==> src/rtl/ram_dma_pkg.sv <==
// Shared definitions for the RAM DMA sequencer: default widths, command op codes
// and the FSM state encoding.
package ram_dma_pkg;

    localparam int AW_DEF = 7;
    localparam int DW_DEF = 8;

    typedef enum logic {
        OP_FILL = 1'b0,
        OP_COPY = 1'b1
    } op_e;

    typedef enum logic [2:0] {
        ST_IDLE = 3'd0,
        ST_RD   = 3'd1,
        ST_WAIT = 3'd2,
        ST_WR   = 3'd3,
        ST_DONE = 3'd4
    } state_e;

endpackage

==> src/rtl/ram_dma_ctrl_if.sv <==
// RAM port bundle between the DMA sequencer (master) and the single-port RAM (slave).
interface ram_dma_ctrl_if #(
    parameter int AW = ram_dma_pkg::AW_DEF,
    parameter int DW = ram_dma_pkg::DW_DEF
);

    logic          mem_we;
    logic [AW-1:0] mem_addr;
    logic [DW-1:0] mem_wdata;
    logic [DW-1:0] mem_rdata;

    modport master (
        output mem_we,
        output mem_addr,
        output mem_wdata,
        input  mem_rdata
    );

    modport slave (
        input  mem_we,
        input  mem_addr,
        input  mem_wdata,
        output mem_rdata
    );

endinterface

==> src/rtl/ram_dma_ctrl.sv <==
// FILL/COPY command sequencer that owns the port of a sync-read single-port RAM.
// Optional build macro RAM_DMA_CHECKSUM_EN adds a byte-sum of the last command's writes.
module ram_dma_ctrl
    import ram_dma_pkg::*;
#(
    parameter int AW = AW_DEF,
    parameter int DW = DW_DEF
) (
    input  logic          clk,
    input  logic          rst,
    input  logic          start,
    input  logic          op,
    input  logic [AW-1:0] src,
    input  logic [AW-1:0] dst,
    input  logic [AW:0]   len,
    input  logic [DW-1:0] fill_val,
    output logic          busy,
    output logic          done,
`ifdef RAM_DMA_CHECKSUM_EN
    output logic [DW-1:0] checksum,
`endif
    ram_dma_ctrl_if.master mem
);

    state_e        state_q, state_d;
    op_e           op_q, op_d;
    logic [AW-1:0] src_q, src_d;
    logic [AW-1:0] dst_q, dst_d;
    logic [DW-1:0] fill_q, fill_d;
    logic [AW:0]   offset_q, offset_d;
    logic [AW:0]   remaining_q, remaining_d;
    logic [AW-1:0] addr_q, addr_d;
    logic [DW-1:0] wdata_q, wdata_d;

    // Address and write data are registered from the next-state decode so the
    // RAM sees clean, glitch-free values and wdata holds outside WR.
    always_comb begin
        // NOTE: every variable gets a default first, so no path leaves one unassigned and no latch is inferred.
        state_d     = state_q;
        op_d        = op_q;
        src_d       = src_q;
        dst_d       = dst_q;
        fill_d      = fill_q;
        offset_d    = offset_q;
        remaining_d = remaining_q;
        addr_d      = addr_q;
        wdata_d     = wdata_q;

        unique case (state_q)
            ST_IDLE: begin
                if (start) begin
                    op_d        = op_e'(op);
                    src_d       = src;
                    dst_d       = dst;
                    fill_d      = fill_val;
                    offset_d    = '0;
                    remaining_d = len;
                    if (len == '0) begin
                        state_d = ST_DONE;
                    end else if (op_e'(op) == OP_FILL) begin
                        state_d = ST_WR;
                        addr_d  = dst;
                        wdata_d = fill_val;
                    end else begin
                        state_d = ST_RD;
                        addr_d  = src;
                    end
                end
            end
            ST_RD: begin
                state_d = ST_WAIT;
            end
            ST_WAIT: begin
                // The write-data register doubles as the captured read-data register.
                state_d = ST_WR;
                wdata_d = mem.mem_rdata;
                addr_d  = dst_q + offset_q[AW-1:0];
            end
            ST_WR: begin
                offset_d    = offset_q + (AW+1)'(1);
                remaining_d = remaining_q - (AW+1)'(1);
                if (remaining_q == (AW+1)'(1)) begin
                    state_d = ST_DONE;
                end else if (op_q == OP_FILL) begin
                    addr_d = dst_q + offset_d[AW-1:0];
                end else begin
                    state_d = ST_RD;
                    addr_d  = src_q + offset_d[AW-1:0];
                end
            end
            ST_DONE: begin
                state_d = ST_IDLE;
            end
            default: begin
                state_d = ST_IDLE;
            end
        endcase
    end

    always_ff @(posedge clk) begin
        // NOTE: sequential state uses non-blocking assignments so every register samples pre-edge values.
        if (rst) begin
            state_q     <= ST_IDLE;
            op_q        <= OP_FILL;
            src_q       <= '0;
            dst_q       <= '0;
            fill_q      <= '0;
            offset_q    <= '0;
            remaining_q <= '0;
            addr_q      <= '0;
            wdata_q     <= '0;
        end else begin
            state_q     <= state_d;
            op_q        <= op_d;
            src_q       <= src_d;
            dst_q       <= dst_d;
            fill_q      <= fill_d;
            offset_q    <= offset_d;
            remaining_q <= remaining_d;
            addr_q      <= addr_d;
            wdata_q     <= wdata_d;
        end
    end

    assign busy          = (state_q == ST_RD) || (state_q == ST_WAIT) || (state_q == ST_WR);
    assign done          = (state_q == ST_DONE);
    assign mem.mem_we    = (state_q == ST_WR);
    assign mem.mem_addr  = addr_q;
    assign mem.mem_wdata = wdata_q;

`ifdef RAM_DMA_CHECKSUM_EN
    logic [DW-1:0] sum_q;

    // Accumulates exactly the bytes presented on WR cycles; frozen once DONE is reached.
    always_ff @(posedge clk) begin
        if (rst) begin
            sum_q <= '0;
        end else if (state_q == ST_IDLE && start) begin
            sum_q <= '0;
        end else if (state_q == ST_WR) begin
            sum_q <= sum_q + wdata_q;
        end
    end

    assign checksum = sum_q;
`endif

endmodule

==> src/flat_wrapper.sv <==
// flat-port wrapper written by rule: the top's interface ports become plain ports
module ram_dma_ctrl_flat import ram_dma_pkg::*;
#(
    parameter int AW = AW_DEF,
    parameter int DW = DW_DEF
)
  (clk, rst, start, op, src, dst, len, fill_val, busy, done, mem_mem_we, mem_mem_addr, mem_mem_wdata, mem_mem_rdata);
  ram_dma_ctrl_if #(.AW(AW), .DW(DW)) mem_i ();
  input  logic clk;
  input  logic rst;
  input  logic start;
  input  logic op;
  input  logic [AW-1:0] src;
  input  logic [AW-1:0] dst;
  input  logic [AW:0] len;
  input  logic [DW-1:0] fill_val;
  output logic busy;
  output logic done;
  output wire logic [$bits(mem_i.mem_we)-1:0] mem_mem_we;
  output wire logic [$bits(mem_i.mem_addr)-1:0] mem_mem_addr;
  output wire logic [$bits(mem_i.mem_wdata)-1:0] mem_mem_wdata;
  input wire logic [$bits(mem_i.mem_rdata)-1:0] mem_mem_rdata;
  assign mem_mem_we = mem_i.mem_we;
  assign mem_mem_addr = mem_i.mem_addr;
  assign mem_mem_wdata = mem_i.mem_wdata;
  assign mem_i.mem_rdata = mem_mem_rdata;
  ram_dma_ctrl #(.AW(AW), .DW(DW)) u_core (.clk(clk), .rst(rst), .start(start), .op(op), .src(src), .dst(dst), .len(len), .fill_val(fill_val), .busy(busy), .done(done), .mem(mem_i));
endmodule
==> config.mk <==
export PLATFORM = asap7
export DESIGN_NAME = ram_dma_ctrl_flat
export DESIGN_NICKNAME = d
export VERILOG_FILES = /design/src/rtl/ram_dma_pkg.sv /design/src/rtl/ram_dma_ctrl_if.sv /design/src/rtl/ram_dma_ctrl.sv /design/src/flat_wrapper.sv
export SDC_FILE = /design/constraint.sdc
export NUM_CORES = 1
export LEC_CHECK = 0
export ABC_AREA = 1
export BUFFER_PORTS_ARGS = -buffer_cell BUFx2_ASAP7_75t_R
export CORE_MARGIN = 1.5
export CORE_UTILIZATION = 52
export CORNER = WC
export CTS_CLUSTER_SIZE = 20
export DETAILED_ROUTE_END_ITERATION = 16
export PLACE_DENSITY = 0.78
export SLEW_MARGIN = 30
export SYNTH_ARGS = -nofsm -noshare
export SYNTH_HDL_FRONTEND = slang
export SYNTH_SLANG_ARGS = --single-unit
==> constraint.sdc <==
# times in ps, capacitances in fF
create_clock -name clk -period 600 [get_ports clk]
set_clock_uncertainty 20 [all_clocks]
set_input_delay 120 -clock clk [delete_from_list [all_inputs] [get_ports clk]]
set_output_delay 120 -clock clk [all_outputs]
set_load 2 [all_outputs]
==> flow_metrics.tcl <==
set metrics [dict create \
    status "completed" \
    fin_ws_ps 28.8 \
    grt_pass1_wl_mm 1.68 \
    synth_most_common_cell "INVx1" \
    setup-tns-final_ps 0 \
    dieArea_um2 162 \
    yosys_warnings 1 \
    numCtsBuffers 5 \
    required_ps 648 \
    drv_cap 0 \
    endpoint_kind "flop" \
    path_cells "BUFx2 -> AO21x1 -> FAx1 -> AOI21x1 -> OAI21x1 -> OAI21x1 -> OAI21x1 -> AND2x2 -> OA21x2 -> OA21x2" \
    critPathMaxStageDelay_ps 115 \
    synth_area_leaders "DFFHQNx1 28%, OA21x2 8.1%, AOI21x1 7.1%" \
    grt_max_degree 36 \
    timing.rr.start "u_core.op_q$_SDFFE_PP0P_" \
    fmax_mhz 1750 \
    layout-drive-gt1-share_pct 43.0 \
    synthSimpleGateAreaFrac_pct 22.4 \
    root_buffer "BUFx2" \
    io_pins 60 \
    synth_common_cells "54 x INVx1, 48 x DFFHQNx1, 39 x OA21x2" \
    holdCritPathClass "input port to flop" \
    fin_util_pct 59.7 \
    synthArstFlopShare_pct 0 \
    cts-resized-gates 0 \
    postSynthCellCount 411 \
    core_um2 91.9 \
    critPathMaxFanout 10 \
    path_class "flop to flop" \
    start_kind "flop" \
    cts.sinks 48 \
    die_h_um 12.7 \
    cts_tree "built" \
    dp_hpwl_um 810 \
    die_x_um 12.7 \
    rows 35 \
    synth_comb_area_leader "compound AO/OA/AOI/OAI gates" \
    ys_ff_latch 48 \
    slew_headroom_pct 51.8 \
    clk_pin_slew_worst_paths_ps 74 \
    synth-xor-area-share_pct 2.93 \
    m2_length_um 400 \
    drt_iter0_markers 79 \
    io_buffers 59 \
    routedWlPerCell_um 1.94 \
    antenna_left 0 \
    gr-total-overflow 0 \
    period_share_pct 95.2 \
    synth_area_leader_cell "DFFHQNx1" \
    dr_wl_m3_um 496 \
    leakage_nw 645 \
    netlist_area_um2 49.3 \
    hp-start "src[2]" \
    synth_seq_area_share_pct 28.4 \
    synth_top_area_share_pct 28.4 \
    slowest_stage "DFFHQNx1" \
    timing.rr.end "u_core.mem.mem_addr[4]$_SDFFE_PP0P_" \
    m4_length_um 99 \
    diodes 0 \
    synth_compound_area_share_pct 32.9 \
    grt_use_total_pct 7.79 \
    fillers 508 \
    multi_input_area_um2 29.8 \
    avgSynthCellArea_um2 0.120 \
    fin_nets 506 \
    power_mw 0.228 \
    slew_violations 0 \
    place_congestion 0.579 \
    register_area_um2 14.0 \
    worstSkewPairLatency_ps 89 \
    start_util_pct 53.7 \
    peakVddDrop_uv 1530 \
    vias 3614 \
    via_per_inst 6.82 \
    setup_viol 0 \
    drtPass1Iterations 4 \
    cts-hold-fix-buffers 0 \
    synth_cell_type_count 39 \
    reg2reg_depth 10 \
    syn_to_final_growth_pct 11.2 \
    tightest_slew_ps 154 \
    finalInstanceArea_um2 54.8 \
    crit_top_cell "OAI21x1" \
    cts_buffer_depth 2 \
    synth-main-ff-cell "DFFHQNx1" \
    place_area_um2 53.8 \
    h-tree-depth 2 \
    hold_end "u_core.src_q[2]$_SDFFE_PP0P_" \
    grt_pass1_vias 3522 \
    pre_cts_ws_ps 48.4 \
    synthesis.nets 458 \
    cp.arrival_ps 619 \
    min_period_ps 571 \
    whs_path_depth 2 \
    reg2reg_slack_ps 29 \
    p_per_area_nw_per_um2 4150 \
    yosys.area_share.adder_pct 2.34 \
    wirelength_mm 1.03 \
    hold_viol 0 \
    rsz0062_at_grt "false" \
    drc_errors 0 \
]
critical path: cells and delay by family, from the launching register on:
family | cells | cell delay, ps
and+or+nand+nor | 1 | 37
AOI/OAI and AO/OA | 7 | 226
buffers and inverters | 1 | 65
DFF | 1 | 115
adders and majority gates | 1 | 85
where the power goes:
group          switching, mW  internal, mW  total, mW
clock network         0.0259        0.0107     0.0366
logic                 0.0483        0.0438     0.0926
registers            0.00805        0.0902     0.0984
total                 0.0823         0.145      0.228
sequential cells by signal (all words and copies together), names as in the netlist:
register	count
u_core.dst_q	7
u_core.mem.mem_addr	7
u_core.mem.mem_wdata	8
u_core.offset_q	7
u_core.op_q	1
u_core.remaining_q	8
u_core.src_q	7
u_core.state_q	3
what timing repair did:
item | 4_1_cts | 5_1_grt
setup buffers | 0 | 2
hold endpoints to repair | 0 | 0
endpoints found under the setup margin | 0 | 1
cell usage in the layout (no fill, tap or decap), types with 2 or more instances in the layout:
master and instances:
AND2x2 27, AND3x1 11, AND4x1 2, AO21x1 21, AO221x1 2, AO22x1 4, AO32x1 9, AOI211x1 2
AOI21x1 30, AOI22x1 2, BUFx2 74, BUFx3 2, BUFx6f 2, DFFHQNx1 48, FAx1 5, INVx1 54
INVx2 6, INVx5 2, NAND2x1 31, NAND2x2 2, NAND3x1 2, NAND3x2 2, NOR2x1 15, NOR2x2 4
NOR3x1 2, OA211x2 17, OA21x2 39, OA22x2 3, OAI21x1 15, OR2x2 3, OR3x1 3, OR4x1 3
XNOR2x2 3, XOR2x2 6
final cells by class:
cell class | count | area share, %
Inverter | 61 | 5.13
Clock buffer | 6 | 0.878
Clock inverter | 2 | 0.319
Tap cell | 70 | 3.72
Multi-Input combinational cell | 270 | 54.4
Sequential cell | 48 | 25.5
Timing Repair Buffer | 73 | 10.0
stage by stage:
step	hold slack, ps	cells
floorplan	54.4	411
global placement	57.7	518
detailed placement	58.6	518
CTS	34.1	526
global route	30.1	530
finish	35.6	530
per-layer routing:
metal	up-vias	GRT usage, %	part of all wire, %
M7	-	0	0
M6	0	0	0
M5	0	2.12	3.2
M4	41	2.36	9.6
M3	202	15.6	48
M2	1919	17.8	39
M1	1452	-	-
cell families (layout without fill, tap and decap cells):
family          after synthesis  after routing
compound gates              145            145
buf+inv                      93            142
simple gates                110            110
fa+ha+maj                     6              6
xor+xnor                      9              9
flops                        48             48
worst max-delay path by stage:
| stage | cells after the start | slack [ps] | endpoint | start |
|---|---|---|---|---|
| after global placement | 8 | 57 | u_core.mem.mem_addr[5]$_SDFFE_PP0P_ | u_core.op_q$_SDFFE_PP0P_ |
| after detailed placement | 8 | 48 | u_core.mem.mem_addr[5]$_SDFFE_PP0P_ | u_core.op_q$_SDFFE_PP0P_ |
| after global routing | 8 | 1 | u_core.mem.mem_addr[5]$_SDFFE_PP0P_ | u_core.op_q$_SDFFE_PP0P_ |
| after CTS | 8 | 30 | u_core.mem.mem_addr[5]$_SDFFE_PP0P_ | u_core.op_q$_SDFFE_PP0P_ |
| final | 10 | 29 | u_core.mem.mem_addr[4]$_SDFFE_PP0P_ | u_core.op_q$_SDFFE_PP0P_ |
| after floorplan | 11 | 25 | u_core.mem.mem_addr[5]$_SDFFE_PP0P_ | u_core.op_q$_SDFFE_PP0P_ |
Note: power is estimated with default switching activity, not from simulation.
